**config.mk**
```make
export PLATFORM = ihp-sg13g2
export DESIGN_NAME = miriscv_mem_arbiter
export DESIGN_NICKNAME = d
export VERILOG_FILES = /design/src/rtl/miriscv_mem_arbiter.sv
export SDC_FILE = /design/constraint.sdc
export NUM_CORES = 1
export LEC_CHECK = 0
export ABC_AREA = 1
export BUFFER_PORTS_ARGS = -buffer_cell sg13g2_buf_2
export CAP_MARGIN = 20
export CORE_ASPECT_RATIO = 1.75
export CORE_MARGIN = 25
export CORE_UTILIZATION = 44
export CTS_CLUSTER_SIZE = 6
export DETAILED_ROUTE_END_ITERATION = 10
export PLACE_DENSITY = 0.78
export SETUP_SLACK_MARGIN = 0.15
export SYNTH_ARGS = -nofsm -noshare
export SYNTH_HDL_FRONTEND = slang
export SYNTH_SLANG_ARGS = --single-unit
```
**constraint.sdc**
```tcl
create_clock -name clk_i -period 3.77 [get_ports clk_i]
set_clock_uncertainty 0.1 [all_clocks]
set_input_delay 0.9425 -clock clk_i [delete_from_list [all_inputs] [get_ports clk_i]]
set_output_delay 0.9425 -clock clk_i [all_outputs]
set_load 0.02 [all_outputs]
```
**src/rtl/miriscv_mem_arbiter.sv**
```systemverilog
// Two-master arbiter/sequencer for the single-ported data memory (m0 = LSU, m1 = debug/DMA).
// Define MIRISCV_ARB_FIXED_PRIO_EN for fixed m0-over-m1 priority instead of round-robin.
module miriscv_mem_arbiter #(
   parameter int unsigned MEM_LATENCY = 1
) (
   input  logic        clk_i,
   input  logic        arst_i,
   input  logic        m0_req_i,
   input  logic        m0_we_i,
   input  logic [3:0]  m0_be_i,
   input  logic [31:0] m0_addr_i,
   input  logic [31:0] m0_wdata_i,
   output logic        m0_done_o,
   output logic [31:0] m0_rdata_o,
   input  logic        m1_req_i,
   input  logic        m1_we_i,
   input  logic [3:0]  m1_be_i,
   input  logic [31:0] m1_addr_i,
   input  logic [31:0] m1_wdata_i,
   output logic        m1_done_o,
   output logic [31:0] m1_rdata_o,
   output logic        data_req_o,
   output logic        data_we_o,
   output logic [3:0]  data_be_o,
   output logic [31:0] data_addr_o,
   output logic [31:0] data_wdata_o,
   input  logic [31:0] data_rdata_i,
   output logic        owner_o
);
   typedef enum logic [1:0] {IDLE, ISSUE, WAIT, DONE} state_t;

   localparam logic [3:0] CNT_INIT = 4'(MEM_LATENCY - 1);

   state_t      state, state_next;
   logic [3:0]  cnt, cnt_next;
   logic        any_req, grant_sel;
   logic        req_next, we_next, owner_next, m0_done_next, m1_done_next;
   logic [3:0]  be_next;
   logic [31:0] addr_next, wdata_next, m0_rdata_next, m1_rdata_next;

   assign any_req = m0_req_i | m1_req_i;

`ifdef MIRISCV_ARB_FIXED_PRIO_EN
   // m1 only wins an IDLE cycle in which m0 is not asking
   assign grant_sel = ~m0_req_i;
`else
   logic rr_ptr;

   // rr_ptr = 0 prefers m0; a lone requester wins regardless of the pointer
   assign grant_sel = (m0_req_i & m1_req_i) ? rr_ptr : ~m0_req_i;

   always_ff @(posedge clk_i or posedge arst_i) begin
      if (arst_i)
         rr_ptr <= 1'b0;
      else if (state == IDLE && any_req)
         rr_ptr <= ~grant_sel;
   end
`endif

   always_comb begin
      state_next    = state;
      cnt_next      = cnt;
      req_next      = 1'b0;
      we_next       = data_we_o;
      be_next       = data_be_o;
      addr_next     = data_addr_o;
      wdata_next    = data_wdata_o;
      owner_next    = owner_o;
      m0_done_next  = 1'b0;
      m1_done_next  = 1'b0;
      m0_rdata_next = m0_rdata_o;
      m1_rdata_next = m1_rdata_o;
      case (state)
         IDLE: begin
            if (any_req) begin
               state_next = ISSUE;
               req_next   = 1'b1;
               owner_next = grant_sel;
               we_next    = grant_sel ? m1_we_i    : m0_we_i;
               be_next    = grant_sel ? m1_be_i    : m0_be_i;
               addr_next  = grant_sel ? m1_addr_i  : m0_addr_i;
               wdata_next = grant_sel ? m1_wdata_i : m0_wdata_i;
            end
         end
         ISSUE: begin
            state_next = WAIT;
            cnt_next   = CNT_INIT;
         end
         WAIT: begin
            if (cnt != 4'd0) begin
               cnt_next = cnt - 4'd1;
            end else begin
               state_next = DONE;
               // writes leave the owner's read data untouched
               if (!data_we_o) begin
                  if (owner_o) m1_rdata_next = data_rdata_i;
                  else         m0_rdata_next = data_rdata_i;
               end
               if (owner_o) m1_done_next = 1'b1;
               else         m0_done_next = 1'b1;
            end
         end
         DONE: begin
            state_next = IDLE;
         end
         default: begin
            state_next = IDLE;
         end
      endcase
   end

   always_ff @(posedge clk_i or posedge arst_i) begin
      if (arst_i) begin
         state        <= IDLE;
         cnt          <= 4'd0;
         data_req_o   <= 1'b0;
         data_we_o    <= 1'b0;
         data_be_o    <= 4'd0;
         data_addr_o  <= 32'd0;
         data_wdata_o <= 32'd0;
         owner_o      <= 1'b0;
         m0_done_o    <= 1'b0;
         m1_done_o    <= 1'b0;
         m0_rdata_o   <= 32'd0;
         m1_rdata_o   <= 32'd0;
      end else begin
         state        <= state_next;
         cnt          <= cnt_next;
         data_req_o   <= req_next;
         data_we_o    <= we_next;
         data_be_o    <= be_next;
         data_addr_o  <= addr_next;
         data_wdata_o <= wdata_next;
         owner_o      <= owner_next;
         m0_done_o    <= m0_done_next;
         m1_done_o    <= m1_done_next;
         m0_rdata_o   <= m0_rdata_next;
         m1_rdata_o   <= m1_rdata_next;
      end
   end
endmodule

```
==> results of run 1 <==
[synth_stat cells]
| master | instances |
|---|---|
| nor2_1 | 5 |
| nor2_2 | 1 |
| inv_1 | 9 |
| buf_4 | 13 |
| a21o_1 | 2 |
| dfrbpq_1 | 144 |
| buf_8 | 6 |
| nor2b_1 | 1 |
| o21ai_1 | 4 |
| buf_1 | 22 |
| nand2b_1 | 1 |
| nor4_1 | 1 |
| xnor2_1 | 1 |
| nand2_1 | 323 |
| a21oi_1 | 1 |
| a22oi_1 | 17 |
| nor3_1 | 1 |
| nand3_1 | 120 |
| nor3_2 | 2 |
| xor2_1 | 1 |
| buf_2 | 6 |
| nand2_2 | 1 |
[worst max-delay path: stages]
cell     delay (ns)
buf_2          0.06
o21ai_1        0.07
buf_1          0.14
nor2b_1        0.30
buf_1          0.24
buf_1          0.19
buf_1          0.20
nand2_1        0.08
nand2_1        0.05
[per-stage QoR]
stage,utilization [%],area [sq um],hold WS (ns),std cells,setup WS (ns)
after floorplan,-,11500,0.159,682,1.27
after global placement,56.0,14400,0.174,1033,1.27
after detailed placement,56.0,14400,0.177,1033,1.22
after CTS,62.2,16000,0.185,1098,1.61
after global routing,62.2,16000,0.194,1098,1.47
final,62.2,16000,0.183,1098,1.63
[routing by layer]
layer,track usage (%),wire [um]
Metal2,23.2,16300
Metal3,15.2,14900
Metal4,0.0196,925
Metal5,0,0
[cell families after synthesis]
| kind of cell | count (synthesis) | share of synthesized area [%] |
|---|---|---|
| DFF | 144 | 61.4 |
| xor gates and xnor gates | 2 | 0.253 |
| AOI/OAI and AO/OA | 24 | 2.22 |
| and+or+nand+nor | 456 | 31.0 |
| buffers and inverters | 56 | 5.16 |
[registers in the layout (all words and copies together), names as in the netlist, 2 cells and up]
signal and cells:
cnt 4, data_addr_o 32, data_be_o 4, data_wdata_o 32
m0_rdata_o 32, m1_rdata_o 32, state 2
[where the power goes]
group          switching, mW  total (mW)  internal, mW
sequential             0.243        3.32          3.07
combinational           1.23        1.98         0.745
clock                  0.556        1.83          1.27
[final timing paths]
kind	startpoint	end	slack, ns	cells after the start
max	m0_req_i	data_wdata_o[21]	1.63	9
min	m1_rdata_o[2]	m1_rdata_o[2]	0.18	2
max reg2reg	cnt[0]	m0_rdata_o[16]	1.84	9
min reg2reg	m1_rdata_o[2]	m1_rdata_o[2]	0.18	2
max in group asynchronous	arst_i	data_addr_o[15]	1.88	6
min in group asynchronous	arst_i	m0_rdata_o[25]	0.73	2
[placed cells by master, fill, tap and decap left out]
cell      count
inv_2         1
nor4_1        1
inv_1        24
a22oi_1      17
a21o_1        2
nand2b_1      1
nor2b_1       1
xor2_1        1
buf_8        33
o21ai_1       4
nand2_2       1
nor3_2        2
nand2_1     323
xnor2_1       1
nand3_1     120
nor3_1        1
buf_1        87
dfrbpq_1    144
buf_16       16
nor2_1        5
nor2_2        1
a21oi_1       1
buf_2       311
[cell type report]
class,instances,area share [%]
Sequential cell,144,44.1
Clock inverter,16,0.544
Clock buffer,49,9.40
Inverter,9,0.318
Timing Repair Buffer,398,21.6
Multi-Input combinational cell,482,24.0
==> metrics, run 1 <==
status=complete, but fails checks; failing checks=max-fanout violations; clock buffer depth=3; DP Wirelength=26.3 mm; number of global-route vias before repair=6283; tap cell count=0; total power=7.12 mW; CP Class=primary input to flop; Die H=264 um; Leakage Power=732 nW; Clock Latency Late Sink=0.36 ns; initial core utilization=between 40 and 50%; CP required=3.91 ns; FF+latch area=0.00705 sq mm; cts repair resizes=0; RSZ-0062 raised after global routing=no; Die Wd=172 um; crit-path max FO=8; layout cell share with drive strength beyond 1=33.2%; critical path capture point type=flop; Worst-Margin Slew=0.427 ns; max-fanout violation count=1; 1st-iter DRT viols=337; Mapped Cells=682; Routed WL per cell=roughly 30 um; final hold viol count=0; Peak Freq=0.468 GHz; Area Growth Syn to Fin=39.2%; Slew Limit Fails=0; CTS tree=done; first-pass GRT wire length=approximately 46 mm; pin count of the biggest net entering global routing=17; Cell variety after synth=22; Layout fillers=1306; root buf cell=buf_8; post-route clock period utilization=between 50% and 60%; Finish-stage setup viols=0; Max-Slew Margin vs Limit=between 80% and 90%; die area=0.0454 sq mm; Buffers on Ports=310; Final #Nets=1258; RD Place Congestion=between 0.5 and 0.6; CTS Buf Count=a little under 50; H-tree lvl count=5; crit path DAT=2.28 ns; max cap viols=0; vias per cell=5.53; WL final=32.2 mm; Pre-antenna DRT Iters=5; area occupied by multi-input gates=0.00385 sq mm; Via Count=6067; post-synth top area cell=dfrbpq_1; Max VDD drop=8460 uV; HP Class=flop to flop; register area share after synthesis=about three fifths; global-route usage over all layers=9.39%; synth warn=1; min Tclk post-route=between 2 and 2.5 ns; setup tns final=0 ns; Cell Area, Synth=0.0115 sq mm; P per Cell Area=445 mW/mm^2; Worst setup SP type=primary input; # IOs=311; Yosys top cell area share=61.4%; syn_area_per_cell=16.9 sq um; Setup Fix Bufs, Post-CTS=0; antenna cells=0; Post-CTS Hold Buffers=0; initial antenna violation count=0; FF+latch count, synth=144; Core Rows=56; GRT overflow=0; Post-DRT Antenna Nets=0; DRC Markers=0; synth top area cells=dfrbpq_1 61%, nand2_1 20%, nand3_1 9.5%; Clk pin slew, worst setup/hold paths=0.03 ns; core footprint=~0.026 sq mm; clk sink count=between 100 and 150; Syn Nets=856
Note: power is estimated with default switching activity, not from simulation.
==> inputs of run 2 (changes only) <==
Settings changed: CORE_UTILIZATION 44 to 48, PLACE_DENSITY 0.78 to 0.81.
Clock period 3.77 ns to 2.1 ns, I/O delays scaled along.
==> metrics, run 2 (synthesis results as in run 1) <==
status=complete, but fails checks; failing checks=max-fanout violations; CTS Buf Count=slightly below 50; Post-DRT Antenna Nets=0; GRT overflow=0; setup ws final=0.451 ns; Via Count=6160; CP Class=flop to flop; Leakage Power=569 nW; layout cell share with drive strength beyond 1=between 30% and 40%; HP Start=m0_rdata_o[20]; FF+latch area=0.00705 sq mm; Setup Fix Bufs, Post-CTS=0; root buf cell=buf_8; Core Rows=53; global-route usage over all layers=10.3%; max-fanout violation count=1; P_int=just over 9 mW; crit-path max FO=8; Pre-antenna DRT Iters=5; initial core utilization=between 40% and 50%; sequential share of power=around 46%; crit path DAT=1.79 ns; Slew Limit Fails=0; Die Wd=167 um; P_sw=3.70 mW; core footprint=~0.023 sq mm; number of global-route vias before repair=6459; Routed WL per cell=30.0 um; Worst setup SP type=flop; total power=12.9 mW; power share of the combinational group=around 28%; CTS tree=done; Finish-stage setup viols=0; pin count of the biggest net entering global routing=17; commonest non-fill, non-tap cells in the layout=323 x nand2_1, 318 x buf_2, 144 x dfrbpq_1, 120 x nand3_1, 84 x buf_1; Min Hold Slack=between 0.15 and 0.2 ns; clock buffer depth=3; Peak Freq=between 0.6 and 0.7 GHz; Clk pin slew, worst setup/hold paths=0.03 ns; Sw Ratio=28.7%; P per Cell Area=798 mW/mm^2; DRC Markers=0; Critical Path Start=cnt[0]; # IOs=311; vias per cell=5.55; Post-CTS Hold Buffers=0; cts repair resizes=0; first-pass GRT wire length=between 40 and 50 mm; Worst-Margin Slew=0.485 ns; 1st-iter DRT viols=302; post-route clock period utilization=78.5%; Die H=255 um; Layout fillers=1117; Clock Latency Late Sink=0.37 ns; initial antenna violation count=0; Buffers on Ports=310; critical path capture point type=flop; commonest non-fill, non-tap cell in the layout=nand2_1; DP Wirelength=26.6 mm; tap cell count=0; max cap viols=0; Max VDD drop=12800 uV; Max-Slew Margin vs Limit=about four fifths; CP required=2.24 ns; Final #Nets=1269; clock power share=25.4%; WL final=~33 mm; die area=around 0.043 sq mm; HP Class=flop to flop; Area Growth Syn to Fin=40.6%; RSZ-0062 raised after global routing=no; setup tns final=0 ns; worst r2r src=cnt[0]; clk sink count=144; H-tree lvl count=5; min Tclk post-route=approximately 1.6 ns; final hold viol count=0; antenna cells=0; Setup WS pre-CTS=0.203 ns; area occupied by multi-input gates=0.00385 sq mm; RD Place Congestion=between 0.6 and 0.7
==> run 2: cell count changes in the layout (fill, tap and decap cells not counted) <==
cell   change
inv_4      +1
buf_1      -3
buf_8      +2
inv_2      -1
buf_2      +7
buf_4      +5
==> run 2: layout make-up <==
cell class | instances | area share (%)
multi-input combinational | 482 | 23.8
clock inverter | 16 | 0.539
clock buffer | 49 | 9.31
sequential | 144 | 43.7
inverter | 9 | 0.337
timing repair buffer | 409 | 22.4
==> run 2: through the flow <==
stage	area (sq um)	util (%)	cells
final	16200	69.4	1109
after global routing	16200	69.4	1109
after CTS	16200	69.4	1109
after detailed placement	14600	62.6	1044
after global placement	14600	62.6	1044
after floorplan	11500	-	682
==> run 2: final timing paths <==
kind | cells past startpoint | endpoint | slack (ns)
worst max register to register | 7 | m0_rdata_o[4] | 0.45
worst min register to register | 2 | m0_rdata_o[20] | 0.18
min in group asynchronous | 3 | data_wdata_o[1] | 0.42
worst min-delay path | 2 | m0_rdata_o[20] | 0.18
max in group asynchronous | 4 | data_be_o[2] | 1.05
worst max-delay path | 7 | m0_rdata_o[4] | 0.45
==> run 2: critical path, stage by stage (launching register included) <==
cell,delay [ns]
dfrbpq_1,0.22
nor2_2,0.09
nand3_1,0.24
nor3_2,0.32
buf_2,0.22
buf_1,0.15
nand3_1,0.12
nand2_1,0.06
==> run 2: power groups by stage <==
stage          Sequential, mW  Clock, mW  Combinational (mW)
2_1_floorplan            6.58          0                1.39
4_1_cts                  5.95       3.29                3.71
6_report                 5.95       3.27                3.68
5_1_grt                  6.04       3.42                4.01
3_5_place_dp             5.95          0                3.67
3_3_place_gp             5.93          0                3.59
==> run 2: per-layer routing <==
layer   routed length (um)  GRT usage [%]  vias to the layer above  share of wire [%]
Metal5                   0              0                        -                  0
Metal1                   -              -                     3174                  -
Metal2               15800           23.7                     2864                 47
Metal3               16700           17.7                      122                 50
Metal4                 815          0.271                        0                2.4
==> inputs of run 3 (changes only) <==
Settings changed: ABC_AREA 1 to 0, CORE_UTILIZATION 48 to 49, PLACE_DENSITY 0.81 to 0.82.
Clock period 2.1 ns to 1.6 ns, I/O delays scaled along.
==> metrics, run 3 <==
status=complete, but fails checks; failing checks=max-fanout violations; P per Cell Area=1050 mW/mm^2; H-tree lvl count=5; Final #Nets=1211; post-route clock period utilization=86.5%; Placed Area=0.0154 sq mm; vias per cell=6.39; initial core utilization=50.2%; clk sink count=144; syn_area_per_cell=20.1 sq um; RD Place Congestion=around 0.64; DP Wirelength=29.4 mm; commonest non-fill, non-tap cells in the layout=329 x buf_2, 144 x dfrbpq_1, 140 x nand4_1, 120 x buf_1, 75 x o21ai_1; Leakage Power=597 nW; max cap viols=0; Max stage delay on crit path=~0.23 ns; die area=0.0435 sq mm; synth warn=1; core footprint=0.0241 sq mm; CP Class=flop to flop; r2r setup slk=0.22 ns; Routed WL per cell=approximately 35 um; Layout fillers=1018; pin count of the biggest net entering global routing=17; register area share after synthesis=58.4%; Sw Ratio=29.3%; Buffers on Ports=a little over 300; GRT overflow=0; FF+latch count, synth=144; Clk pin slew, worst setup/hold paths=roughly 0.02 ns; Post-DRT Antenna Nets=0; tap cell count=0; Clock Latency Late Sink=0.36 ns; # IOs=just over 300; Cell variety after synth=24; Via Count=~6700; Post-CTS Hold Buffers=0; setup tns final=0 ns; Max VDD drop=around 22000 uV; Peak Freq=0.723 GHz; Setup Fix Bufs, Post-CTS=0; DRC Markers=0; cell area after layout=0.0170 sq mm; Slew Limit Fails=0; 1st-iter DRT viols=477; Worst setup SP type=flop; Mapped Cells=~600; RSZ-0062 raised after global routing=no; CP required=1.73 ns; Pre-antenna DRT Iters=5; synth top area cells=dfrbpq_1 58%, nand4_1 13%, mux2_1 9.6%; commonest non-fill, non-tap cell in the layout=buf_2; CTS tree=done; crit path DAT=around 1.5 ns; Syn Nets=776; power share of the combinational group=31.7%; CTS Buf Count=49; Die H=258 um; crit-path max FO=8; Worst-Margin Slew=0.273 ns; Critical-path top delay cell=dfrbpq_1; max-fanout violation count=1; Core Rows=54; Finish-stage setup viols=0; Cell Area, Synth=0.0121 sq mm; Max-Slew Margin vs Limit=89.1%; sequential share of power=44.2%; first-pass GRT wire length=between 50 and 60 mm; critical path capture point type=flop; Area Growth Syn to Fin=40.7%; global-route usage over all layers=11.2%; root buf cell=buf_8; clock power share=24.1%; final hold viol count=0; Synth top cells by count=144 x dfrbpq_1, 140 x nand4_1, 75 x o21ai_1; layout cell share with drive strength beyond 1=37.2%; antenna cells=0; top_reg_cell synth=dfrbpq_1; CP cell instances=nor4_2 > nand4_1 > buf_2 > buf_1 > mux2_1; clock buffer depth=3; HP Class=primary input to flop; Yosys top cell area share=58.4%; cell with the most instances after synthesis=dfrbpq_1; P_int=~13 mW; number of global-route vias before repair=a little under 7000; P_sw=5.25 mW; Die Wd=about 170 um; post-synth top area cell=dfrbpq_1; initial antenna violation count=0; WL final=~37 mm; min Tclk post-route=1.38 ns
## run 3: changes by cell type after synthesis, moves of 15 or more
cell and change:
nand2_1 -322, a22oi_1 -15, nand3_1 -49, nand4_1 +140, o21ai_1 +71, buf_1 +25
mux2_1 +64
## run 3: layout make-up
cell class              instances  area (sq um)  area share [%]
flip-flops and latches        144          7050            41.5
multi-input cells             378          4290            25.2
repair buffers                458          4030            23.7
clock buffers                  49          1500            8.84
clock inverters                16          87.1           0.512
inverters                       6          38.1           0.224
## run 3: final timing paths
path / from / end / cells after the start
setup / recovery: cnt[0] / m0_rdata_o[11] / 5
hold / removal: m0_wdata_i[28] / data_wdata_o[28] / 3
setup reg to reg: cnt[0] / m0_rdata_o[11] / 5
hold reg to reg: owner_o / m0_done_o / 1
max in group asynchronous: arst_i / m1_rdata_o[4] / 4
min in group asynchronous: arst_i / m1_rdata_o[18] / 2
## run 3: worst max-delay path, delay by kind of cell, from the launching register on
family / cells / cell delay [ns]
multiplexers: 1 / 0.21
AND/OR/NAND/NOR: 2 / 0.36
buffers and inverters: 2 / 0.36
flip-flops: 1 / 0.23
## run 3: power groups by stage
stage / Clock [mW] / Combinational, mW / Sequential (mW)
2_1_floorplan: 0 / 2.37 / 8.70
3_3_place_gp: 0 / 5.51 / 7.83
3_5_place_dp: 0 / 5.59 / 7.87
4_1_cts: 4.34 / 5.66 / 7.89
5_1_grt: 4.52 / 6.07 / 8.02
6_report: 4.31 / 5.68 / 7.90
## run 3: logic make-up after synthesis
| kind of cell | after synthesis | share of synthesized area [%] |
|---|---|---|
| XOR/XNOR | 1 | 0.120 |
| AO/OA/AOI/OAI | 79 | 6.03 |
| flip-flops | 144 | 58.4 |
| AND/OR/NAND/NOR | 234 | 19.7 |
| multiplexers | 64 | 9.61 |
| buffers and inverters | 80 | 6.17 |
## run 3: routing by layer
layer	global-route usage [%]	wire (um)
Metal4	0.374	1350
Metal2	25.2	16600
Metal3	19.9	19300
Metal5	0	15
## run 3: per-stage QoR
stage	worst slack, ns	instances	hold slack, ns	power [mW]	utilization (%)
2_1_floorplan	0.265	602	0.185	11.1	-
3_3_place_gp	0.207	986	0.171	13.3	63.9
3_5_place_dp	0.146	986	0.180	13.5	63.9
4_1_cts	0.198	1051	0.0924	17.9	70.5
5_1_grt	0.151	1051	0.0967	18.6	70.6
6_report	0.217	1051	0.127	17.9	70.6
## run 3: repair_timing
item,CTS,global route
hold endpoints to repair,0,0
endpoints found under the setup margin,0,2
resized for setup,0,2
